$ cat src/rtl/cache_ctrl_param_if.sv
// Bundles the MEM-stage, SRAM and cache-array signals of cache_ctrl_param.
// The master modport is the controller; slave is everything around it.
interface cache_ctrl_param_if #(
  parameter int DATA_W     = 32,
  parameter int ADDR_W     = 32,
  parameter int LINE_WORDS = 2,
  parameter int CNT_W      = 16
);
  logic [ADDR_W-1:0]            addr;
  logic [DATA_W-1:0]            wdata;
  logic                         mem_r_en;
  logic                         mem_w_en;
  logic [DATA_W-1:0]            rdata;
  logic                         ready;
  logic [ADDR_W-1:0]            sram_addr;
  logic [DATA_W-1:0]            sram_wdata;
  logic                         sram_req;
  logic                         sram_we;
  logic [DATA_W*LINE_WORDS-1:0] sram_rdata;
  logic                         sram_ready;
  logic [ADDR_W-1:0]            cache_addr;
  logic                         cache_r_en;
  logic                         cache_hit;
  logic [DATA_W-1:0]            cache_rdata;
  logic                         cache_w_en;
  logic [DATA_W*LINE_WORDS-1:0] cache_fill;
  logic                         cache_upd_en;
  logic [DATA_W-1:0]            cache_wdata;
  logic                         cache_invalidate;
  logic [CNT_W-1:0]             hit_cnt;
  logic [CNT_W-1:0]             miss_cnt;

  modport master (
    input  addr, wdata, mem_r_en, mem_w_en, sram_rdata, sram_ready, cache_hit, cache_rdata,
    output rdata, ready, sram_addr, sram_wdata, sram_req, sram_we, cache_addr, cache_r_en,
           cache_w_en, cache_fill, cache_upd_en, cache_wdata, cache_invalidate, hit_cnt, miss_cnt
  );

  modport slave (
    output addr, wdata, mem_r_en, mem_w_en, sram_rdata, sram_ready, cache_hit, cache_rdata,
    input  rdata, ready, sram_addr, sram_wdata, sram_req, sram_we, cache_addr, cache_r_en,
           cache_w_en, cache_fill, cache_upd_en, cache_wdata, cache_invalidate, hit_cnt, miss_cnt
  );
endinterface

$ cat src/rtl/cache_ctrl_param.sv
// Write-through, read-allocate cache controller between the MEM stage and the SRAM controller.
// Interface parameters must match the DATA_W/ADDR_W/LINE_WORDS/CNT_W given here.
//
// state    | meaning
// ---------+-----------------------------------------------------------
// S_IDLE   | waiting for a request; captures addr/wdata/op
// S_LOOKUP | one-cycle cache lookup, statistics update, write-hit strobe
// S_FILL   | line read from SRAM until sram_ready, then fill + rdata
// S_WRITE  | write-through to SRAM until sram_ready
// S_DONE   | ready for one cycle
module cache_ctrl_param #(
  parameter int DATA_W       = 32,
  parameter int ADDR_W       = 32,
  parameter int LINE_WORDS   = 2,
  parameter int WRITE_POLICY = 0,
  parameter int CNT_W        = 16
) (
  input logic                 clk,
  input logic                 rst,
  cache_ctrl_param_if.master  bus
);
  localparam int BYTE_B = $clog2(DATA_W / 8);
  localparam int OFF_B  = $clog2(LINE_WORDS);
  localparam int LOW_B  = BYTE_B + OFF_B;
  localparam int IDX_W  = (OFF_B > 0) ? OFF_B : 1;
  localparam logic [ADDR_W-1:0] OFF_MASK = ADDR_W'((64'd1 << LOW_B) - 64'd1);
  localparam logic [CNT_W-1:0]  CNT_MAX  = '1;

  typedef enum logic [2:0] {S_IDLE, S_LOOKUP, S_FILL, S_WRITE, S_DONE} state_t;

  state_t             state;
  state_t             state_nx;
  logic [ADDR_W-1:0]  addr_q;
  logic [DATA_W-1:0]  wdata_q;
  logic               write_q;
  logic [DATA_W-1:0]  rdata_q;
  logic [CNT_W-1:0]   hit_q;
  logic [CNT_W-1:0]   miss_q;
  logic [IDX_W-1:0]   word_idx;
  logic [DATA_W-1:0]  fill_word;
  logic               req;
  logic               ready_c;
  logic               cache_r_en_c;
  logic               cache_w_en_c;
  logic               cache_upd_en_c;
  logic               cache_inv_c;
  logic               sram_req_c;
  logic               sram_we_c;
  logic [ADDR_W-1:0]  sram_addr_c;

  generate
    if (OFF_B > 0) begin : g_idx
      assign word_idx = addr_q[BYTE_B +: OFF_B];
    end else begin : g_no_idx
      assign word_idx = '0;
    end
  endgenerate

  assign fill_word = bus.sram_rdata[int'(word_idx) * DATA_W +: DATA_W];
  assign req       = bus.mem_r_en | bus.mem_w_en;

  always_ff @(posedge clk) begin
    if (!rst) begin
      state   <= S_IDLE;
      addr_q  <= '0;
      wdata_q <= '0;
      write_q <= 1'b0;
      rdata_q <= '0;
      hit_q   <= '0;
      miss_q  <= '0;
    end else begin
      state <= state_nx;
      if (state == S_IDLE && req) begin
        addr_q  <= bus.addr;
        wdata_q <= bus.wdata;
        write_q <= ~bus.mem_r_en;  // a read wins when both enables are set
      end
      if (state == S_LOOKUP) begin
        if (bus.cache_hit) begin
          if (!write_q) rdata_q <= bus.cache_rdata;
          if (hit_q != CNT_MAX) hit_q <= hit_q + CNT_W'(1);
        end else if (miss_q != CNT_MAX) begin
          miss_q <= miss_q + CNT_W'(1);
        end
      end
      if (state == S_FILL && bus.sram_ready) rdata_q <= fill_word;
    end
  end

  always_comb begin
    state_nx       = state;
    ready_c        = 1'b0;
    cache_r_en_c   = 1'b0;
    cache_w_en_c   = 1'b0;
    cache_upd_en_c = 1'b0;
    cache_inv_c    = 1'b0;
    sram_req_c     = 1'b0;
    sram_we_c      = 1'b0;
    sram_addr_c    = addr_q;
    case (state)
      S_IDLE: begin
        ready_c = ~req;
        if (req) state_nx = S_LOOKUP;
      end
      S_LOOKUP: begin
        cache_r_en_c = 1'b1;
        if (write_q) begin
          state_nx = S_WRITE;
          if (bus.cache_hit) begin
            if (WRITE_POLICY == 1) cache_upd_en_c = 1'b1;
            else                   cache_inv_c    = 1'b1;
          end
        end else begin
          state_nx = bus.cache_hit ? S_DONE : S_FILL;
        end
      end
      S_FILL: begin
        sram_req_c  = 1'b1;
        sram_addr_c = addr_q & ~OFF_MASK;
        if (bus.sram_ready) begin
          cache_w_en_c = 1'b1;
          state_nx     = S_DONE;
        end
      end
      S_WRITE: begin
        sram_req_c = 1'b1;
        sram_we_c  = 1'b1;
        if (bus.sram_ready) state_nx = S_DONE;
      end
      S_DONE: begin
        ready_c  = 1'b1;
        state_nx = S_IDLE;
      end
      default: state_nx = S_IDLE;
    endcase
  end

  // ready is held low for as long as reset is applied
  assign bus.ready            = rst & ready_c;
  assign bus.rdata            = rdata_q;
  assign bus.hit_cnt          = hit_q;
  assign bus.miss_cnt         = miss_q;
  assign bus.sram_req         = sram_req_c;
  assign bus.sram_we          = sram_we_c;
  assign bus.sram_addr        = sram_addr_c;
  assign bus.sram_wdata       = wdata_q;
  assign bus.cache_addr       = addr_q;
  assign bus.cache_r_en       = cache_r_en_c;
  assign bus.cache_w_en       = cache_w_en_c;
  assign bus.cache_fill       = bus.sram_rdata;
  assign bus.cache_upd_en     = cache_upd_en_c;
  assign bus.cache_wdata      = wdata_q;
  assign bus.cache_invalidate = cache_inv_c;
endmodule

$ cat src/flat_wrapper.sv
// flat-port wrapper written by rule: the top's interface ports become plain ports
module cache_ctrl_param_flat 
#(
  parameter int DATA_W       = 32,
  parameter int ADDR_W       = 32,
  parameter int LINE_WORDS   = 2,
  parameter int WRITE_POLICY = 0,
  parameter int CNT_W        = 16
)
  (clk, rst, bus_addr, bus_wdata, bus_mem_r_en, bus_mem_w_en, bus_sram_rdata, bus_sram_ready, bus_cache_hit, bus_cache_rdata, bus_rdata, bus_ready, bus_sram_addr, bus_sram_wdata, bus_sram_req, bus_sram_we, bus_cache_addr, bus_cache_r_en, bus_cache_w_en, bus_cache_fill, bus_cache_upd_en, bus_cache_wdata, bus_cache_invalidate, bus_hit_cnt, bus_miss_cnt);
  cache_ctrl_param_if #(.DATA_W(DATA_W), .ADDR_W(ADDR_W), .LINE_WORDS(LINE_WORDS), .CNT_W(CNT_W)) bus_i ();
  input logic clk;
  input logic rst;
  input wire logic [$bits(bus_i.addr)-1:0] bus_addr;
  input wire logic [$bits(bus_i.wdata)-1:0] bus_wdata;
  input wire logic [$bits(bus_i.mem_r_en)-1:0] bus_mem_r_en;
  input wire logic [$bits(bus_i.mem_w_en)-1:0] bus_mem_w_en;
  input wire logic [$bits(bus_i.sram_rdata)-1:0] bus_sram_rdata;
  input wire logic [$bits(bus_i.sram_ready)-1:0] bus_sram_ready;
  input wire logic [$bits(bus_i.cache_hit)-1:0] bus_cache_hit;
  input wire logic [$bits(bus_i.cache_rdata)-1:0] bus_cache_rdata;
  output wire logic [$bits(bus_i.rdata)-1:0] bus_rdata;
  output wire logic [$bits(bus_i.ready)-1:0] bus_ready;
  output wire logic [$bits(bus_i.sram_addr)-1:0] bus_sram_addr;
  output wire logic [$bits(bus_i.sram_wdata)-1:0] bus_sram_wdata;
  output wire logic [$bits(bus_i.sram_req)-1:0] bus_sram_req;
  output wire logic [$bits(bus_i.sram_we)-1:0] bus_sram_we;
  output wire logic [$bits(bus_i.cache_addr)-1:0] bus_cache_addr;
  output wire logic [$bits(bus_i.cache_r_en)-1:0] bus_cache_r_en;
  output wire logic [$bits(bus_i.cache_w_en)-1:0] bus_cache_w_en;
  output wire logic [$bits(bus_i.cache_fill)-1:0] bus_cache_fill;
  output wire logic [$bits(bus_i.cache_upd_en)-1:0] bus_cache_upd_en;
  output wire logic [$bits(bus_i.cache_wdata)-1:0] bus_cache_wdata;
  output wire logic [$bits(bus_i.cache_invalidate)-1:0] bus_cache_invalidate;
  output wire logic [$bits(bus_i.hit_cnt)-1:0] bus_hit_cnt;
  output wire logic [$bits(bus_i.miss_cnt)-1:0] bus_miss_cnt;
  assign bus_i.addr = bus_addr;
  assign bus_i.wdata = bus_wdata;
  assign bus_i.mem_r_en = bus_mem_r_en;
  assign bus_i.mem_w_en = bus_mem_w_en;
  assign bus_i.sram_rdata = bus_sram_rdata;
  assign bus_i.sram_ready = bus_sram_ready;
  assign bus_i.cache_hit = bus_cache_hit;
  assign bus_i.cache_rdata = bus_cache_rdata;
  assign bus_rdata = bus_i.rdata;
  assign bus_ready = bus_i.ready;
  assign bus_sram_addr = bus_i.sram_addr;
  assign bus_sram_wdata = bus_i.sram_wdata;
  assign bus_sram_req = bus_i.sram_req;
  assign bus_sram_we = bus_i.sram_we;
  assign bus_cache_addr = bus_i.cache_addr;
  assign bus_cache_r_en = bus_i.cache_r_en;
  assign bus_cache_w_en = bus_i.cache_w_en;
  assign bus_cache_fill = bus_i.cache_fill;
  assign bus_cache_upd_en = bus_i.cache_upd_en;
  assign bus_cache_wdata = bus_i.cache_wdata;
  assign bus_cache_invalidate = bus_i.cache_invalidate;
  assign bus_hit_cnt = bus_i.hit_cnt;
  assign bus_miss_cnt = bus_i.miss_cnt;
  cache_ctrl_param #(.DATA_W(DATA_W), .ADDR_W(ADDR_W), .LINE_WORDS(LINE_WORDS), .WRITE_POLICY(WRITE_POLICY), .CNT_W(CNT_W)) u_core (.clk(clk), .rst(rst), .bus(bus_i));
endmodule
$ cat config.mk
export PLATFORM = asap7
export DESIGN_NAME = cache_ctrl_param_flat
export DESIGN_NICKNAME = d
export VERILOG_FILES = /design/src/rtl/cache_ctrl_param_if.sv /design/src/rtl/cache_ctrl_param.sv /design/src/flat_wrapper.sv
export SDC_FILE = /design/constraint.sdc
export NUM_CORES = 1
export LEC_CHECK = 0
export BUFFER_PORTS_ARGS = -buffer_cell BUFx4_ASAP7_75t_R
export CAP_MARGIN = 20
export CORE_ASPECT_RATIO = 1.2
export CORE_MARGIN = 1.5
export CORE_UTILIZATION = 48
export CORNER = TC
export DETAILED_ROUTE_END_ITERATION = 12
export PLACE_DENSITY = 0.83
export SETUP_SLACK_MARGIN = 15.0
export SYNTH_ARGS = -nofsm -noshare
export SYNTH_HDL_FRONTEND = slang
export SYNTH_SLANG_ARGS = --single-unit
$ cat constraint.sdc
# times in ps, capacitances in fF
create_clock -name clk -period 400 [get_ports clk]
set_input_delay 40 -clock clk [delete_from_list [all_inputs] [get_ports clk]]
set_output_delay 40 -clock clk [all_outputs]
set_load 2 [all_outputs]
$ cat asap7_excerpts/config.mk
# From asap7/config.mk (excerpt)
# The design's config.mk overrides what is set with ?=.
export DONT_USE_CELLS          = *x1p*_ASAP7* *xp*_ASAP7*
export DONT_USE_CELLS          += SDF* ICG*
export PLACE_DENSITY ?= 0.60
export MIN_ROUTING_LAYER       ?= M2
export MIN_CLK_ROUTING_LAYER   ?= M4
export MAX_ROUTING_LAYER       ?= M7
$ cat asap7_excerpts/tech.lef
# From asap7/lef/asap7_tech_1x_201209.lef (excerpt)
LAYER M1
  TYPE ROUTING ;
  DIRECTION VERTICAL ;
  PITCH 0.036 ;
  WIDTH 0.018 ;
END M1
LAYER M2
  TYPE ROUTING ;
  DIRECTION HORIZONTAL ;
  WIDTH 0.018 ;
  PITCH 0.045 0.036 ;
END M2
LAYER M3
  TYPE ROUTING ;
  DIRECTION VERTICAL ;
  PITCH 0.036 ;
  WIDTH 0.018 ;
END M3
LAYER M4
  TYPE ROUTING ;
  DIRECTION HORIZONTAL ;
  PITCH 0.048 ;
  WIDTH 0.024 ;
END M4
LAYER M5
  TYPE ROUTING ;
  DIRECTION VERTICAL ;
  PITCH 0.048 ;
  WIDTH 0.024 ;
END M5
LAYER M6
  TYPE ROUTING ;
  DIRECTION HORIZONTAL ;
  PITCH 0.064 ;
  WIDTH 0.032 ;
END M6
LAYER M7
  TYPE ROUTING ;
  DIRECTION VERTICAL ;
  PITCH 0.064 ;
  WIDTH 0.032 ;
  TYPE ROUTING ;
  DIRECTION VERTICAL ;
END M7
# From asap7/lef/asap7sc7p5t_28_R_1x_220121a.lef (excerpt)
SITE asap7sc7p5t
  CLASS CORE ;
  SIZE 0.054 BY 0.270 ;
END asap7sc7p5t
$ cat asap7_excerpts/setRC.tcl
# From asap7/setRC.tcl (excerpt)
# Resistance in kohm and capacitance in fF, per um of wire. Final timing uses extracted values instead.
set_layer_rc -layer M2 -resistance 4.62311E-02 -capacitance 1.84542E-01
set_layer_rc -layer M3 -resistance 3.63251E-02 -capacitance 1.53955E-01
set_layer_rc -layer M4 -resistance 2.03083E-02 -capacitance 1.89434E-01
set_layer_rc -layer M5 -resistance 1.93005E-02 -capacitance 1.71593E-01
set_layer_rc -layer M6 -resistance 1.18619E-02 -capacitance 1.76146E-01
set_layer_rc -layer M7 -resistance 1.25311E-02 -capacitance 1.47030E-01
set_wire_rc -signal -resistance 3.23151E-02 -capacitance 1.73323E-01
set_wire_rc -clock -resistance 5.13971E-02 -capacitance 1.44549E-01
$ cat asap7_excerpts/cells.lib
/* Excerpt of the cell library that the flow read, with its values unchanged. Cells: for some kinds
   of gate, the type with the most instances after synthesis (run 1). Some cells of the worst setup
   path after synthesis (run 1) are included. Some of that path's arcs have their delay table, with
   only the index points near the path's slews and loads. Units and nominal conditions, the same in
   each file, are given once. Other cells, attributes and tables are omitted. */
/* asap7/lib/NLDM/asap7sc7p5t_INVBUF_RVT_TT_nldm_220122.lib.gz */
library (asap7sc7p5t_INVBUF_RVT_TT_nldm_211120) {
  delay_model : table_lookup;
  capacitive_load_unit (1,ff);
  leakage_power_unit : "1pW";
  time_unit : "1ps";
  voltage_unit : "1V";
  input_threshold_pct_fall : 50;
  input_threshold_pct_rise : 50;
  nom_temperature : 25;
  nom_voltage : 0.7;
  output_threshold_pct_fall : 50;
  output_threshold_pct_rise : 50;
  slew_lower_threshold_pct_fall : 10;
  slew_lower_threshold_pct_rise : 10;
  slew_upper_threshold_pct_fall : 90;
  slew_upper_threshold_pct_rise : 90;
  operating_conditions (PVT_0P7V_25C) {
    process : 1;
    temperature : 25;
    voltage : 0.7;
  }
  cell (BUFx2_ASAP7_75t_R) {
    area : 0.0729;
    leakage_power () {
      value : 136.426;
    }
    pin (Y) {
      direction : output;
      function : "A";
    }
    pin (A) {
      direction : input;
      capacitance : 0.534279;
      rise_capacitance : 0.534279;
      fall_capacitance : 0.53423;
    }
  }
  cell (INVx1_ASAP7_75t_R) {
    area : 0.04374;
    leakage_power () {
      value : 51.1588;
    }
    pin (Y) {
      direction : output;
      function : "!A";
    }
    pin (A) {
      direction : input;
      capacitance : 0.619928;
      rise_capacitance : 0.619928;
      fall_capacitance : 0.619647;
    }
  }
}
/* asap7/lib/NLDM/asap7sc7p5t_SEQ_RVT_TT_nldm_220123.lib */
library (asap7sc7p5t_SEQ_RVT_TT_nldm_220123) {
  lu_table_template (delay_template_7x7) {
    variable_1 : input_net_transition;
    variable_2 : total_output_net_capacitance;
  }
  cell (DFFHQNx1_ASAP7_75t_R) {
    area : 0.2916;
    leakage_power () {
      value : 229.737;
    }
    pin (QN) {
      direction : output;
      function : "IQN";
      timing () {
        related_pin : "CLK";
        timing_sense : non_unate;
        timing_type : rising_edge;
        cell_fall (delay_template_7x7) {
          index_1 ("5, 10, 20");
          index_2 ("1.44, 2.88, 5.76");
          values ( \
            "50.6291, 58.9449, 71.3712", \
            "52.3665, 60.6831, 73.1098", \
            "55.6394, 63.9543, 76.3841" \
          );
        }
      }
    }
    pin (CLK) {
      direction : input;
      capacitance : 0.474736;
      rise_capacitance : 0.474467;
      fall_capacitance : 0.474736;
    }
    pin (D) {
      direction : input;
      capacitance : 0.558822;
      rise_capacitance : 0.558822;
      fall_capacitance : 0.555706;
    }
    ff (IQN,IQNN) {
      clocked_on : "CLK";
      next_state : "!D";
    }
  }
}
/* asap7/lib/NLDM/asap7sc7p5t_SIMPLE_RVT_TT_nldm_211120.lib.gz */
library (asap7sc7p5t_SIMPLE_RVT_TT_nldm_211120) {
  lu_table_template (delay_template_7x7_x1) {
    variable_1 : input_net_transition;
    variable_2 : total_output_net_capacitance;
  }
  cell (AND3x2_ASAP7_75t_R) {
    area : 0.10206;
    pin (Y) {
      direction : output;
      function : "(A * B * C)";
      timing () {
        related_pin : "C";
        timing_sense : positive_unate;
        timing_type : combinational;
        cell_rise (delay_template_7x7_x1) {
          index_1 ("5, 10, 20");
          index_2 ("1.44, 2.88, 5.76");
          values ( \
            "28.4728, 32.6831, 39.7317", \
            "29.4697, 33.7003, 40.7189", \
            "31.2282, 35.4503, 42.4822" \
          );
        }
      }
    }
    pin (A) {
      direction : input;
      capacitance : 0.590458;
      rise_capacitance : 0.589166;
      fall_capacitance : 0.590458;
    }
    pin (B) {
      direction : input;
      capacitance : 0.550805;
      rise_capacitance : 0.550805;
      fall_capacitance : 0.539369;
    }
    pin (C) {
      direction : input;
      capacitance : 0.584114;
      rise_capacitance : 0.584114;
      fall_capacitance : 0.571866;
    }
  }
  cell (NAND2x1_ASAP7_75t_R) {
    area : 0.08748;
    pin (Y) {
      direction : output;
      function : "(!A) + (!B)";
      timing () {
        related_pin : "B";
        timing_sense : negative_unate;
        timing_type : combinational;
        cell_rise (delay_template_7x7_x1) {
          index_1 ("10, 20, 40, 80");
          index_2 ("0.72, 1.44");
          values ( \
            "10.162, 13.1686", \
            "13.3084, 16.7799", \
            "17.7759, 22.5123", \
            "24.1527, 30.6965" \
          );
        }
      }
    }
    pin (A) {
      direction : input;
      capacitance : 0.990183;
      rise_capacitance : 0.990183;
      fall_capacitance : 0.953971;
    }
    pin (B) {
      direction : input;
      capacitance : 0.990331;
      rise_capacitance : 0.988843;
      fall_capacitance : 0.990331;
    }
  }
  cell (OR5x1_ASAP7_75t_R) {
    area : 0.11664;
    pin (Y) {
      direction : output;
      function : "(A) + (B) + (C) + (D) + (E)";
      timing () {
        related_pin : "B";
        timing_sense : positive_unate;
        timing_type : combinational;
        cell_fall (delay_template_7x7_x1) {
          index_1 ("20, 40, 80");
          index_2 ("2.88, 5.76");
          values ( \
            "55.2629, 67.1346", \
            "59.5825, 71.4489", \
            "67.7799, 79.8665" \
          );
        }
      }
    }
    pin (A) {
      direction : input;
      capacitance : 0.516661;
      rise_capacitance : 0.516661;
      fall_capacitance : 0.515297;
    }
    pin (B) {
      direction : input;
      capacitance : 0.469667;
      rise_capacitance : 0.458156;
      fall_capacitance : 0.469667;
    }
    pin (C) {
      direction : input;
      capacitance : 0.468006;
      rise_capacitance : 0.456165;
      fall_capacitance : 0.468006;
    }
    pin (D) {
      direction : input;
      capacitance : 0.468636;
      rise_capacitance : 0.457041;
      fall_capacitance : 0.468636;
    }
    pin (E) {
      direction : input;
      capacitance : 0.505944;
      rise_capacitance : 0.493509;
      fall_capacitance : 0.505944;
    }
  }
}
* After elaboration in Yosys (flattened, before gate mapping)
Index checks and enable logic that the tools add are counted.
** Word-level totals
- Register bits :: 132
- Input bits :: 166
- Output and inout bits :: 263
- Word-level logic and storage cells :: 53
** Operators by class
- Add/sub/neg operators :: 2
- Equal/unequal tests :: 9
- Shifts and indexed selects :: 1
- Muxes and demuxes :: 19
- Bitwise logic cells :: 5
- Reduce and logical (&&, ||, !) cells :: 10
** Operators with widths (number)
- $mux W32 :: 4
- $shiftx A64 B7 Y32 :: 1
- $add A16 B1 Y16 const B :: 2
- $ne A16 B16 Y1 const B :: 2
- $mux W3 :: 5
- $pmux W3 S3 :: 1
- $reduce_and A3 Y1 :: 3
- $mux W1 :: 8
- $eq A3 B2 Y1 const B :: 2
- $ne A2 B1 Y1 const B :: 2
- $reduce_bool A2 Y1 :: 2
- $eq A3 B1 Y1 const B :: 1
- $eq A3 B3 Y1 const B :: 1
- $logic_not A3 Y1 :: 1
- $not A1 Y1 :: 3
- $logic_and A1 B1 Y1 :: 2
- $ne A2 B2 Y1 const B :: 1
- $pmux W1 S2 :: 1
- $reduce_and A2 Y1 :: 1
- $reduce_or A2 Y1 :: 1
- $and A1 B1 Y1 :: 1
- $or A1 B1 Y1 :: 1

* Longest topological paths before layout
Gate-level depths: netlist (run 1).
- Depth after elaboration :: 4
- Gate-level depth with buffers :: 8
- Mapped depth without buffers :: 6

* Least setup slack after synthesis (run 1)
OpenSTA, ideal clock, no wires.
- Kind :: register to register
- Start point :: register u_core.miss_q[1] (netlist: u_core.bus.miss_cnt[1])
- End point :: register u_core.miss_q[14] (netlist: u_core.bus.miss_cnt[14])
- Library setup time :: 20.2 ps
- Arrival :: 286.3 ps
- Required time :: 379.8 ps
- Path slack :: 93.5 ps
- Stages on the path, launching flop included :: 6
- Path buffers :: 0
- Period minus slack after synthesis :: 306.5 ps
- Cell sequence :: DFFHQNx1 > OR5x1 > OR5x1 > OR5x1 > NAND2x1 > AND3x2
** Between the ends
- Cells in the longest elaborated chain, start to end :: 2
- Elaborated cells between the ends (all ways) :: 3
- Classes of those cells :: add/sub (1); eq/ne (1); reduce/logical (1)
** RTL lines
- from (decl) :: line cache_ctrl_param.sv:38 : logic [CNT_W-1:0] miss_q;
- from (signal assigned) :: line cache_ctrl_param.sv:83 : miss_q <= miss_q + CNT_W'(1);
- parallel branches: the longest is 2 deep, another holds $add A16 B1 Y16
Parallel ways; which one is timed is not known.
A chain may end at the register's enable or synchronous reset.

* Final worst setup path (run 1)
- Start point :: register u_core.state[0]
- End point :: output port bus_cache_w_en
** Between the ends
- Cells in the longest elaborated chain, start to end :: 2
** RTL lines
- from (decl) :: line cache_ctrl_param.sv:31 : state_t state;
- from (signal assigned) :: line cache_ctrl_param.sv:72 : state <= state_nx;
- $eq A3 B2 Y1 :: line cache_ctrl_param.sv:100 : case (state)
- $mux W1 :: line cache_ctrl_param.sv:100
- to (decl) :: line flat_wrapper.sv:30 : output wire logic [$bits(bus_i.cache_w_en)-1:0] bus_cache_w_en;
Every way passes these cells.

* Use of the excerpt's cells after synthesis (run 1)
** Cells by type
- BUFx2 :: number 183, area of all instances 13.341 sq um
- INVx1 :: number 137, area of all instances 5.992 sq um
- DFFHQNx1 :: number 132, area of all instances 38.491 sq um
- NAND2x1 :: number 8, area of all instances 0.700 sq um
- OR5x1 :: number 5, area of all instances 0.583 sq um
- AND3x2 :: number 1, area of all instances 0.102 sq um
- types not in the excerpt (20) :: number 454, area of all instances 45.329 sq um
- all cells :: number 920, area of all instances 104.539 sq um

* Slew, load and delay along the worst setup path after synthesis (run 1)
OpenSTA, ideal clock, no wires.
** Start of the path
- Kind :: register to register
- Launch clock arrival :: 0.0 ps
** Arcs
- DFFHQNx1 :: arc CLK to QN, edge in and out rise to fall, input slew 0.0 ps, fanout 5, load capacitance 3.63 fF, cell delay 60.4 ps, arrival at the output 60.4 ps
- OR5x1 :: arc B to Y, edge in and out fall to fall, input slew 39.7 ps, fanout 6, load capacitance 3.54 fF, cell delay 62.2 ps, arrival at the output 122.7 ps
- OR5x1 :: arc D to Y, edge in and out fall to fall, input slew 35.9 ps, fanout 4, load capacitance 2.57 fF, cell delay 60.9 ps, arrival at the output 183.6 ps
- OR5x1 :: arc E to Y, edge in and out fall to fall, input slew 29.6 ps, fanout 3, load capacitance 2.50 fF, cell delay 59.8 ps, arrival at the output 243.4 ps
- NAND2x1 :: arc B to Y, edge in and out fall to rise, input slew 29.0 ps, fanout 1, load capacitance 0.58 fF, cell delay 14.6 ps, arrival at the output 258.0 ps
- AND3x2 :: arc C to Y, edge in and out rise to rise, input slew 18.4 ps, fanout 1, load capacitance 0.56 fF, cell delay 28.4 ps, arrival at the output 286.3 ps
** At the end point
- Arrival :: 286.3 ps
- Required time :: 379.8 ps
- Path slack :: 93.5 ps

==> flow_results.xml, run 1 <==
<?xml version="1.0" encoding="UTF-8"?>
<metrics>
  <group name="status">
    <metric name="run_status" unit="">finished, final reports clean</metric>
  </group>
  <group name="detailed_routing">
    <metric name="ant_nets" unit="">0</metric>
    <metric name="num_vias" unit="">9497</metric>
    <metric name="detailedRoute.firstPassIterationCount" unit="">4</metric>
    <metric name="routed_wl" unit="um">3300</metric>
    <metric name="drc" unit="">0</metric>
    <metric name="drt-vias-per-instance" unit="">6.818</metric>
    <metric name="1st_iter_drt_viols" unit="">272</metric>
    <metric name="routedWlPerCell" unit="um">2.369</metric>
  </group>
  <group name="cts">
    <metric name="cts_tree" unit="">built</metric>
    <metric name="clkTransAtPathRegs" unit="ps">15</metric>
    <metric name="longest_clk_path_bufs" unit="">2</metric>
    <metric name="clk_root_buffer_cell" unit="">BUFx4</metric>
    <metric name="cts_made_buffers" unit="">17</metric>
    <metric name="worst_skew_pair.late_latency" unit="ps">85</metric>
    <metric name="clock-sinks" unit="">132</metric>
    <metric name="htreeDepth" unit="">4</metric>
  </group>
  <group name="sta">
    <metric name="worst-slew-pin-transition" unit="ps">180.6</metric>
    <metric name="slew_viol_final" unit="">0</metric>
    <metric name="relSlewSlack" unit="%">43.57</metric>
    <metric name="rsz0062_at_grt" unit="">false</metric>
    <metric name="setup-violations-final" unit="">0</metric>
    <metric name="fin_worst_skew" unit="ps">6.119</metric>
    <metric name="timing.fmax" unit="GHz">2.724</metric>
    <metric name="fin_tns_setup" unit="ps">0</metric>
    <metric name="period_needed" unit="ps">367.2</metric>
    <metric name="timing.final.crit_share" unit="%">91.79</metric>
    <metric name="timing_hold_violations_final" unit="">0</metric>
  </group>
  <group name="floorplan">
    <metric name="die_x" unit="um">16.47</metric>
    <metric name="design.die.area" unit="um2">315.7</metric>
    <metric name="i_o_pin_cnt" unit="">429</metric>
    <metric name="core.rowCount" unit="">59</metric>
    <metric name="core-area" unit="um2">214.2</metric>
    <metric name="chipHeight" unit="um">19.17</metric>
    <metric name="floorplan.initialDensity" unit="%">48.81</metric>
  </group>
  <group name="pwr">
    <metric name="seqPwrFrac" unit="%">29.1</metric>
    <metric name="power_report.internal_total" unit="mW">1.348</metric>
    <metric name="power.density" unit="mW/mm2">13210</metric>
    <metric name="sw_frac_of_total" unit="%">32.59</metric>
    <metric name="leakagePower" unit="nW">160.7</metric>
    <metric name="power.clock.fraction" unit="%">24.2</metric>
    <metric name="comb_power_share" unit="%">46.7</metric>
    <metric name="vdd.ir_drop.worst" unit="mV">4.695</metric>
    <metric name="power.total" unit="mW">1.999</metric>
    <metric name="switching_power" unit="mW">0.6515</metric>
  </group>
  <group name="global_routing">
    <metric name="grt.overflow.total" unit="">0</metric>
    <metric name="groute.usage.overall" unit="%">12.11</metric>
    <metric name="vias_in_the_first_global_route" unit="">8837</metric>
    <metric name="grt_max_degree" unit="">69</metric>
    <metric name="grt_pass1_wl" unit="um">4870</metric>
  </group>
  <group name="yosys">
    <metric name="yosys-top-cells-area" unit="">DFFHQNx1 37%, BUFx2 13%, OA211x2 12%</metric>
    <metric name="syn_nets" unit="">1086</metric>
    <metric name="synth_cell_types" unit="">26</metric>
    <metric name="post-synth-top-area-cell" unit="">DFFHQNx1</metric>
    <metric name="synthCells" unit="">920</metric>
    <metric name="yosysWarnings" unit="">1</metric>
    <metric name="yosys.area.top_type_share" unit="%">36.82</metric>
    <metric name="postSynthAreaPerCell" unit="um2">0.1136</metric>
    <metric name="postSynthRegisterBits" unit="">132</metric>
    <metric name="synth_seq_area_share" unit="%">36.82</metric>
    <metric name="post_synthesis_instance_area" unit="um2">104.5</metric>
  </group>
  <group name="worst_setup_path">
    <metric name="crit_path_top_delay_cell" unit="">DFFHQNx1</metric>
    <metric name="path_cells" unit="">INVx2, OR4x1, INVx2, BUFx4f, BUFx4</metric>
    <metric name="slowest_delay" unit="ps">72</metric>
    <metric name="timing.critical_path.from_type" unit="">flop</metric>
    <metric name="gate_family_responsible_for_the_most_delay_along_the_worst_path" unit="">buffers and inverters</metric>
    <metric name="critical-path-top-cell-by-count" unit="">INVx2</metric>
    <metric name="cp_max_fo" unit="">33</metric>
    <metric name="critical_path_class" unit="">reg2out</metric>
    <metric name="worst_setup_path_end_kind" unit="">output port</metric>
    <metric name="worst-path-buf-inv" unit="">4</metric>
    <metric name="worst-endpoint-arrival" unit="ps">327</metric>
    <metric name="worst-endpoint-required" unit="ps">360</metric>
  </group>
  <group name="final_layout">
    <metric name="nFillCells" unit="">994</metric>
    <metric name="stdcell_area" unit="um2">151.4</metric>
    <metric name="drive_above_1_share" unit="%">61.33</metric>
    <metric name="final_net_count" unit="">1428</metric>
    <metric name="fin_util" unit="%">70.66</metric>
    <metric name="antennaDiodeCount" unit="">0</metric>
    <metric name="flow.area_growth_from_synthesis" unit="%">44.78</metric>
  </group>
  <group name="placed_design">
    <metric name="final_weighted_congestion_in_routability_driven_placement" unit="">0.5725</metric>
    <metric name="placed_cell_area" unit="um2">139.2</metric>
    <metric name="place.detailed.hpwl" unit="um">2533</metric>
    <metric name="place.port_buffers" unit="">427</metric>
  </group>
  <group name="run">
    <metric name="timing.max_cap.violations" unit="">0</metric>
  </group>
  <group name="worst_hold_path">
    <metric name="holdCritPathClass" unit="">in2reg</metric>
  </group>
</metrics>
[worst register-to-register path, stage delays in order (launching register included)]
cell	delay [ps]
DFFHQNx2	76
INVx1	30
OR4x1	28
INVx2	12
AO21x2	27
BUFx6f	35
OA211x2	94
OA21x2	26
[stage by stage]
stage                     hold slack, ps  setup WS [ps]  instances
final                              8.329          32.83       1393
after global routing               5.244          15.11       1393
after CTS                          5.521          17.59       1390
after detailed placement           57.35          69.02       1291
after global placement             57.26          74.68       1291
after floorplan                    43.10          93.53        920
[layout by cell type, fill, tap and decap left out, types with 17 or more instances in the layout]
| master | count |
|---|---|
| AO21x1 | 97 |
| BUFx4 | 428 |
| OR2x2 | 37 |
| BUFx2 | 67 |
| NOR2x1 | 44 |
| OR3x1 | 17 |
| INVx1 | 137 |
| OA211x2 | 106 |
| OA21x2 | 38 |
| AND2x2 | 47 |
| DFFHQNx1 | 131 |
[power groups by stage]
stage	Combinational, mW	Sequential [mW]	Clock, mW
finish	0.934	0.582	0.483
global route	0.973	0.586	0.498
CTS	0.930	0.583	0.486
detailed placement	0.914	0.596	0
global placement	0.910	0.595	0
floorplan	0.632	0.591	0
[path summary, 6_finish.rpt]
kind / startpoint / to / slack [ps] / cells after the start
min reg2reg: u_core.bus.hit_cnt[12] / u_core.bus.hit_cnt[12] / 57 / 1
max: u_core.state[0] / bus_cache_w_en / 33 / 5
max reg2reg: u_core.state[2] / u_core.bus.rdata[23] / 67 / 7
min: bus_mem_w_en / u_core.write_q / 8 / 4
[layer usage]
metal	vias up	track usage (%)	wire length [um]
M2	4850	24.39	1078
M3	810	23.49	1498
M1	3586	-	-
M5	0	4.847	241
M4	251	6.800	481
M6	0	0	0
M7	-	0	0
[synthesized netlist by cell type]
cell type and instances:
BUFx2 183, INVx1 137, DFFHQNx1 132, OA211x2 106, AO21x1 98, AND2x2 47, NOR2x1 44, OA21x2 38
OR2x2 37, OR3x1 17, AND3x1 15, OR4x1 11, XNOR2x2 11, OAI21x1 10, NAND2x1 8, AOI21x1 5
OR5x1 5, AND4x1 3, NOR3x1 3, AO221x1 2, AOI211x1 2, INVx2 2, AND3x2 1, AO22x1 1
NAND3x1 1, TIELOx1 1
[kinds of logic (layout without fill, tap and decap cells)]
kind of cell    after synthesis  after routing  synth area share, %
compound gates              262            262                26.15
simple gates                192            192                16.69
flops                       132            132                36.82
buf+inv                     322            677                18.61
other cells                   1              1              0.04184
xor+xnor                     11             11                1.688
[state kept, by name (all words and copies together) (netlist names)]
name and count:
u_core.bus.cache_addr 32, u_core.bus.cache_wdata 32, u_core.bus.hit_cnt 16, u_core.bus.miss_cnt 16
u_core.bus.rdata 32, u_core.state 3, u_core.write_q 1
[layout make-up]
cell class / count / area (um2) / area share, %
timing repair buffer: 506 / 49.72 / 32.85
multi-input combinational: 465 / 46.57 / 30.77
tap: 118 / 3.441 / 2.273
inverter: 139 / 6.109 / 4.036
clock inverter: 10 / 1.735 / 1.146
sequential: 132 / 38.51 / 25.44
tie: 1 / 0.04374 / 0.02890
clock buffer: 22 / 5.234 / 3.458
[timing repair]
action	in CTS	in global routing
setup buffers	0	3
cloned	0	0
gates resized for setup	1	1
hold buffers	67	0
endpoints found under the hold margin	65	0
setup endpoints to repair	1	1
Note: power is estimated with default switching activity, not from simulation.
==> run 2, diff against run 1 <==
--- a/config.mk
+++ b/config.mk
@@ -9,10 +9,10 @@
 export CAP_MARGIN = 20
 export CORE_ASPECT_RATIO = 1.2
 export CORE_MARGIN = 1.5
-export CORE_UTILIZATION = 48
+export CORE_UTILIZATION = 51
 export CORNER = TC
 export DETAILED_ROUTE_END_ITERATION = 12
-export PLACE_DENSITY = 0.83
+export PLACE_DENSITY = 0.88
 export SETUP_SLACK_MARGIN = 15.0
 export SYNTH_ARGS = -nofsm -noshare
 export SYNTH_HDL_FRONTEND = slang
==> constraint.sdc (replaced) <==
# times in ps, capacitances in fF
create_clock -name clk -period 430 [get_ports clk]
set_input_delay 43 -clock clk [delete_from_list [all_inputs] [get_ports clk]]
set_output_delay 43 -clock clk [all_outputs]
set_load 2 [all_outputs]
==> run 2 against run 1 <==
  * Non-clock buffer count is the same
  * Sequential share of layout area is essentially flat
  * Clock power shrank 3%
  * Flip-flop and latch count is the same
  * Sequential power shrank 6.7%
  * Utilization grew 5.0 points
  * Clock-buffer cell count is the same
  * Highest routed layer unchanged
  * Cell count shrank 0.29%
  * First-iteration DRC count grew 6.3%
  * Clock skew grew 0.57 ps
==> flow_results.xml, run 2 (synthesis gave the netlist of run 1 again) <==
<?xml version="1.0" encoding="UTF-8"?>
<metrics>
  <group name="status">
    <metric name="run_status" unit="">finished, final reports clean</metric>
  </group>
  <group name="cts">
    <metric name="clkTransAtPathRegs" unit="ps">15</metric>
    <metric name="postCtsHoldBufs" unit="">67</metric>
    <metric name="cts_made_buffers" unit="">17</metric>
    <metric name="postCtsSetupRepairBufs" unit="">0</metric>
    <metric name="cts-resized-gates" unit="">0</metric>
    <metric name="worst_skew_pair.late_latency" unit="ps">85</metric>
    <metric name="clk_root_buffer_cell" unit="">BUFx4</metric>
    <metric name="longest_clk_path_bufs" unit="">2</metric>
    <metric name="htreeDepth" unit="">4</metric>
    <metric name="clock-sinks" unit="">132</metric>
    <metric name="cts_tree" unit="">built</metric>
  </group>
  <group name="pwr">
    <metric name="power_report.internal_total" unit="mW">1.271</metric>
    <metric name="comb_power_share" unit="%">46.3</metric>
    <metric name="leakagePower" unit="nW">161.0</metric>
    <metric name="power.density" unit="mW/mm2">12420</metric>
    <metric name="switching_power" unit="mW">0.6094</metric>
    <metric name="power.total" unit="mW">1.881</metric>
    <metric name="vdd.ir_drop.worst" unit="mV">4.228</metric>
    <metric name="sw_frac_of_total" unit="%">32.40</metric>
    <metric name="power.clock.fraction" unit="%">24.8</metric>
    <metric name="seqPwrFrac" unit="%">28.9</metric>
  </group>
  <group name="sta">
    <metric name="fin_worst_skew" unit="ps">6.688</metric>
    <metric name="timing.final.crit_share" unit="%">93.36</metric>
    <metric name="period_needed" unit="ps">401.5</metric>
    <metric name="rsz0062_at_grt" unit="">false</metric>
    <metric name="timing.fmax" unit="GHz">2.491</metric>
    <metric name="hold_ws" unit="ps">9.635</metric>
    <metric name="fin_tns_setup" unit="ps">0</metric>
    <metric name="relSlewSlack" unit="%">44.54</metric>
    <metric name="worst-slew-pin-transition" unit="ps">177.5</metric>
    <metric name="setup-violations-final" unit="">0</metric>
    <metric name="slew_viol_final" unit="">0</metric>
    <metric name="timing_hold_violations_final" unit="">0</metric>
  </group>
  <group name="floorplan">
    <metric name="die_x" unit="um">16.07</metric>
    <metric name="chipHeight" unit="um">18.68</metric>
    <metric name="core.rowCount" unit="">57</metric>
    <metric name="core-area" unit="um2">200.3</metric>
    <metric name="design.die.area" unit="um2">300.2</metric>
    <metric name="i_o_pin_cnt" unit="">429</metric>
    <metric name="floorplan.initialDensity" unit="%">52.20</metric>
  </group>
  <group name="worst_setup_path">
    <metric name="slowest_delay" unit="ps">84</metric>
    <metric name="cp_max_fo" unit="">33</metric>
    <metric name="critical_path_class" unit="">reg2out</metric>
    <metric name="timing.critical_path.from_type" unit="">flop</metric>
    <metric name="crit_path_top_delay_cell" unit="">DFFHQNx1</metric>
    <metric name="worst-endpoint-arrival" unit="ps">358</metric>
    <metric name="worst_setup_path_end_kind" unit="">output port</metric>
    <metric name="worst-endpoint-required" unit="ps">387</metric>
    <metric name="path_cells" unit="">INVx1, OR4x1, INVx2, BUFx3, BUFx4</metric>
  </group>
  <group name="global_routing">
    <metric name="grt.overflow.total" unit="">0</metric>
    <metric name="groute.usage.overall" unit="%">12.97</metric>
    <metric name="grt_max_degree" unit="">65</metric>
    <metric name="grt_pass1_wl" unit="um">4976</metric>
    <metric name="vias_in_the_first_global_route" unit="">8879</metric>
  </group>
  <group name="final_layout">
    <metric name="fin_util" unit="%">75.62</metric>
    <metric name="nFillCells" unit="">882</metric>
    <metric name="final_net_count" unit="">1428</metric>
    <metric name="stdcell_area" unit="um2">151.5</metric>
    <metric name="drive_above_1_share" unit="%">61.25</metric>
    <metric name="mostFrequentLayoutCell" unit="">BUFx4</metric>
    <metric name="antennaDiodeCount" unit="">0</metric>
    <metric name="layout_common_cells" unit="">428 x BUFx4, 137 x INVx1, 132 x DFFHQNx1, 106 x OA211x2, 97 x AO21x1</metric>
    <metric name="flow.area_growth_from_synthesis" unit="%">44.88</metric>
  </group>
  <group name="detailed_routing">
    <metric name="1st_iter_drt_viols" unit="">289</metric>
    <metric name="num_vias" unit="">9325</metric>
    <metric name="routedWlPerCell" unit="um">2.387</metric>
    <metric name="ant_nets" unit="">0</metric>
    <metric name="detailedRoute.firstPassIterationCount" unit="">4</metric>
    <metric name="routed_wl" unit="um">3316</metric>
    <metric name="drc" unit="">0</metric>
    <metric name="drt-vias-per-instance" unit="">6.713</metric>
  </group>
  <group name="placed_design">
    <metric name="placed_cell_area" unit="um2">139.3</metric>
    <metric name="place.port_buffers" unit="">427</metric>
    <metric name="final_weighted_congestion_in_routability_driven_placement" unit="">0.5906</metric>
    <metric name="place.detailed.hpwl" unit="um">2547</metric>
  </group>
  <group name="worst_hold_path">
    <metric name="holdCritPathClass" unit="">in2reg</metric>
  </group>
  <group name="run">
    <metric name="timing.max_cap.violations" unit="">0</metric>
  </group>
</metrics>
==> run 2: cell types whose count changed in the layout (fill, tap and decap cells not counted) <==
cell | before | now
CKINVDCx5p33 | 2 | 3
DFFHQNx1 | 131 | 132
INVx3 | 2 | 3
BUFx3 | 8 | 9
DFFHQNx2 | 1 | 0
INVx5 | 1 | 0
BUFx24 | 4 | 5
CKINVDCx6p67 | 1 | 0
BUFx4f | 2 | 0
==> run 2: worst paths after layout <==
| path | start | endpoint | slack, ps | cells after the start |
|---|---|---|---|---|
| worst max-delay path | u_core.state[2] | bus_cache_w_en | 29 | 5 |
| worst min-delay path | bus_mem_w_en | u_core.write_q | 10 | 4 |
| worst max register to register | u_core.state[2] | u_core.bus.rdata[11] | 89 | 7 |
| worst min register to register | u_core.bus.hit_cnt[12] | u_core.bus.hit_cnt[12] | 58 | 1 |
==> run 2: area by class of cell <==
type	instances	area, um2	area share, %
tie	1	0.04374	0.02888
clock inverter	10	1.677	1.107
sequential	132	38.49	25.41
clock buffer	22	5.555	3.668
multi-input combinational	465	46.57	30.75
tap	114	3.324	2.195
timing repair buffer	506	49.69	32.81
inverter	139	6.109	4.034
==> run 2: stage by stage <==
step,std cells,setup slack [ps]
4_1_cts,1389,30.28
5_1_grt,1389,15.03
6_report,1389,28.53
2_1_floorplan,920,123.5
3_3_place_gp,1290,98.09
3_5_place_dp,1290,90.84
==> run 2: per-layer routing <==
layer	routed length, um	GRT usage, %	up-vias	share of wire, %
M6	0	0	0	0
M3	1544	25.81	772	47
M1	-	-	3586	-
M7	0	0	-	0
M2	1085	25.67	4718	33
M5	244	5.345	0	7.4
M4	442	6.819	249	13
==> run 2: critical path, delay by kind of cell (launching register included) <==
kind	cells	cell delay, ps
flip-flops	1	84
AND/OR/NAND/NOR	1	48
buffers and inverters	4	135
==> run 2: power groups by stage <==
stage	clock network, mW	logic [mW]	registers (mW)
6_report	0.467	0.871	0.543
5_1_grt	0.481	0.907	0.546
4_1_cts	0.469	0.870	0.542
3_5_place_dp	0	0.853	0.554
3_3_place_gp	0	0.849	0.554
2_1_floorplan	0	0.587	0.550
==> run 3, diff against run 2 <==
--- a/config.mk
+++ b/config.mk
@@ -7,7 +7,6 @@
 export LEC_CHECK = 0
 export BUFFER_PORTS_ARGS = -buffer_cell BUFx4_ASAP7_75t_R
 export CAP_MARGIN = 20
-export CORE_ASPECT_RATIO = 1.2
 export CORE_MARGIN = 1.5
 export CORE_UTILIZATION = 51
 export CORNER = TC
==> constraint.sdc (replaced) <==
# times in ps, capacitances in fF
create_clock -name clk -period 430 [get_ports clk]
set_input_delay 43 -clock clk [delete_from_list [all_inputs] [get_ports clk]]
set_output_delay 43 -clock clk [all_outputs]
set_load 1 [all_outputs]
==> run 3 against run 2 <==
  * Combinational power shrank 6.9%
  * Hold slack gained 1.4 ps
  * Die area shrank 0.11%
  * Via count grew 2.4%
  * Sequential power is essentially flat
  * Power shrank 6.4%
  * Critical endpoint unchanged
  * Highest routed layer is now M6
==> flow_results.xml, run 3 (synthesis gave the netlist of run 1 again) <==
<?xml version="1.0" encoding="UTF-8"?>
<metrics>
  <group name="pwr">
    <metric name="seqPwrFrac" unit="%">30.9</metric>
    <metric name="sw_frac_of_total" unit="%">30.32</metric>
    <metric name="comb_power_share" unit="%">46.1</metric>
    <metric name="power.density" unit="mW/mm2">11780</metric>
    <metric name="leakagePower" unit="nW">159.1</metric>
    <metric name="power.total" unit="mW">1.760</metric>
    <metric name="switching_power" unit="mW">0.5337</metric>
    <metric name="power_report.internal_total" unit="mW">1.226</metric>
    <metric name="vdd.ir_drop.worst" unit="mV">4.403</metric>
    <metric name="power.clock.fraction" unit="%">23.0</metric>
  </group>
  <group name="floorplan">
    <metric name="core.rowCount" unit="">52</metric>
    <metric name="floorplan.initialDensity" unit="%">52.23</metric>
    <metric name="chipHeight" unit="um">17.32</metric>
    <metric name="design.die.area" unit="um2">299.9</metric>
    <metric name="core-area" unit="um2">200.2</metric>
    <metric name="die_x" unit="um">17.32</metric>
    <metric name="i_o_pin_cnt" unit="">429</metric>
  </group>
  <group name="cts">
    <metric name="clkTransAtPathRegs" unit="ps">14</metric>
    <metric name="clk_root_buffer_cell" unit="">BUFx4</metric>
    <metric name="htreeDepth" unit="">4</metric>
    <metric name="cts_made_buffers" unit="">17</metric>
    <metric name="cts_tree" unit="">built</metric>
    <metric name="longest_clk_path_bufs" unit="">2</metric>
    <metric name="worst_skew_pair.late_latency" unit="ps">84</metric>
    <metric name="clock-sinks" unit="">132</metric>
  </group>
  <group name="worst_setup_path">
    <metric name="worst-endpoint-arrival" unit="ps">344</metric>
    <metric name="timing.critical_path.from_type" unit="">flop</metric>
    <metric name="crit_path_top_delay_cell" unit="">DFFHQNx2</metric>
    <metric name="critical_path_class" unit="">reg2out</metric>
    <metric name="gate_family_responsible_for_the_most_delay_along_the_worst_path" unit="">buffers and inverters</metric>
    <metric name="path_cells" unit="">INVx1, OR4x1, INVx2, BUFx3, BUFx4</metric>
    <metric name="slowest_delay" unit="ps">77</metric>
    <metric name="cp_max_fo" unit="">33</metric>
    <metric name="worst-endpoint-required" unit="ps">387</metric>
    <metric name="worst_setup_path_end_kind" unit="">output port</metric>
    <metric name="worst-path-buf-inv" unit="">4</metric>
  </group>
  <group name="status">
    <metric name="run_status" unit="">finished, final reports clean</metric>
  </group>
  <group name="final_layout">
    <metric name="fin_util" unit="%">74.66</metric>
    <metric name="mostFrequentLayoutCell" unit="">BUFx4</metric>
    <metric name="antennaDiodeCount" unit="">0</metric>
    <metric name="flow.area_growth_from_synthesis" unit="%">42.94</metric>
    <metric name="drive_above_1_share" unit="%">61.27</metric>
    <metric name="final_cells" unit="">1377</metric>
    <metric name="final_net_count" unit="">1426</metric>
    <metric name="layout_common_cells" unit="">428 x BUFx4, 137 x INVx1, 131 x DFFHQNx1, 106 x OA211x2, 97 x AO21x1</metric>
  </group>
  <group name="placed_design">
    <metric name="dpl_worst_slack" unit="ps">85.85</metric>
    <metric name="final_weighted_congestion_in_routability_driven_placement" unit="">0.5946</metric>
    <metric name="place.detailed.hpwl" unit="um">2567</metric>
    <metric name="place_inst" unit="">1278</metric>
    <metric name="place.port_buffers" unit="">427</metric>
  </group>
  <group name="detailed_routing">
    <metric name="routedWlPerCell" unit="um">2.439</metric>
    <metric name="ant_nets" unit="">0</metric>
    <metric name="routed_wl" unit="um">3359</metric>
    <metric name="drt-vias-per-instance" unit="">6.932</metric>
    <metric name="1st_iter_drt_viols" unit="">196</metric>
    <metric name="drc" unit="">0</metric>
    <metric name="detailedRoute.firstPassIterationCount" unit="">4</metric>
    <metric name="num_vias" unit="">9545</metric>
  </group>
  <group name="sta">
    <metric name="worst-slew-pin-transition" unit="ps">208.5</metric>
    <metric name="timing_hold_violations_final" unit="">0</metric>
    <metric name="setup-violations-final" unit="">0</metric>
    <metric name="slew_viol_final" unit="">0</metric>
    <metric name="timing.fmax" unit="GHz">2.585</metric>
    <metric name="timing.final.crit_share" unit="%">89.95</metric>
    <metric name="period_needed" unit="ps">386.8</metric>
    <metric name="relSlewSlack" unit="%">34.86</metric>
    <metric name="final.setup.worst_slack" unit="ps">43.20</metric>
    <metric name="fin_worst_skew" unit="ps">5.716</metric>
    <metric name="fin_tns_setup" unit="ps">0</metric>
    <metric name="rsz0062_at_grt" unit="">false</metric>
  </group>
  <group name="global_routing">
    <metric name="grt.overflow.total" unit="">0</metric>
    <metric name="groute.usage.overall" unit="%">12.97</metric>
    <metric name="vias_in_the_first_global_route" unit="">8879</metric>
    <metric name="grt_pass1_wl" unit="um">4986</metric>
    <metric name="grt_max_degree" unit="">69</metric>
  </group>
  <group name="worst_hold_path">
    <metric name="holdCritPathClass" unit="">in2reg</metric>
  </group>
  <group name="run">
    <metric name="timing.max_cap.violations" unit="">0</metric>
  </group>
</metrics>
-- run 3: stage by stage --
step           hold slack, ps  instance area (um2)
2_1_floorplan           46.10                104.5
3_3_place_gp            56.86                138.9
3_5_place_dp            57.53                138.9
4_1_cts                 8.488                149.4
5_1_grt                 9.569                149.4
6_report                11.04                149.4
-- run 3: worst paths after layout --
path | start | endpoint | slack [ps] | cells past startpoint
hold / removal | bus_mem_w_en | u_core.write_q | 11 | 4
hold reg to reg | u_core.bus.hit_cnt[12] | u_core.bus.hit_cnt[12] | 58 | 1
setup / recovery | u_core.state[2] | bus_cache_w_en | 43 | 5
setup reg to reg | u_core.state[0] | u_core.bus.rdata[21] | 93 | 6
-- run 3: cell type report --
| type | count | area (um2) |
|---|---|---|
| Inverter | 139 | 6.109 |
| Timing Repair Buffer | 504 | 49.51 |
| Fill cell | 948 | 50.72 |
| Tap cell | 104 | 3.033 |
| Tie cell | 1 | 0.04374 |
| Multi-Input combinational cell | 465 | 46.57 |
| Clock buffer | 25 | 5.016 |
| Clock inverter | 7 | 0.6415 |
| Sequential cell | 132 | 38.51 |
-- run 3: power groups by stage --
stage	registers, mW	logic (mW)	clock network (mW)
2_1_floorplan	0.550	0.531	0
3_3_place_gp	0.554	0.787	0
3_5_place_dp	0.555	0.793	0
4_1_cts	0.543	0.809	0.405
5_1_grt	0.546	0.845	0.417
6_report	0.544	0.811	0.405
-- run 3: metal layers --
metal / GRT usage [%] / wire length (um) / up-vias
M6: 0 / 4 / 0
M2: 27.24 / 1144 / 4834
M4: 6.359 / 456 / 252
M5: 5.507 / 241 / 2
M1: - / - / 3582
M7: 0 / 0 / -
M3: 24.70 / 1513 / 875
-- run 3: worst register-to-register path, stage delays in order (launching register included) --
cell	delay, ps
DFFHQNx1	70
INVx2	29
AND4x1	54
AO21x2	61
BUFx6f	44
OA211x2	43
OA21x2	21
-- run 3: what timing repair did --
action | CTS | global route
setup buffers | 0 | 0
resized for setup | 0 | 1
hold endpoints to repair | 65 | 0
endpoints found under the setup margin | 0 | 1
hold buffers | 67 | 0
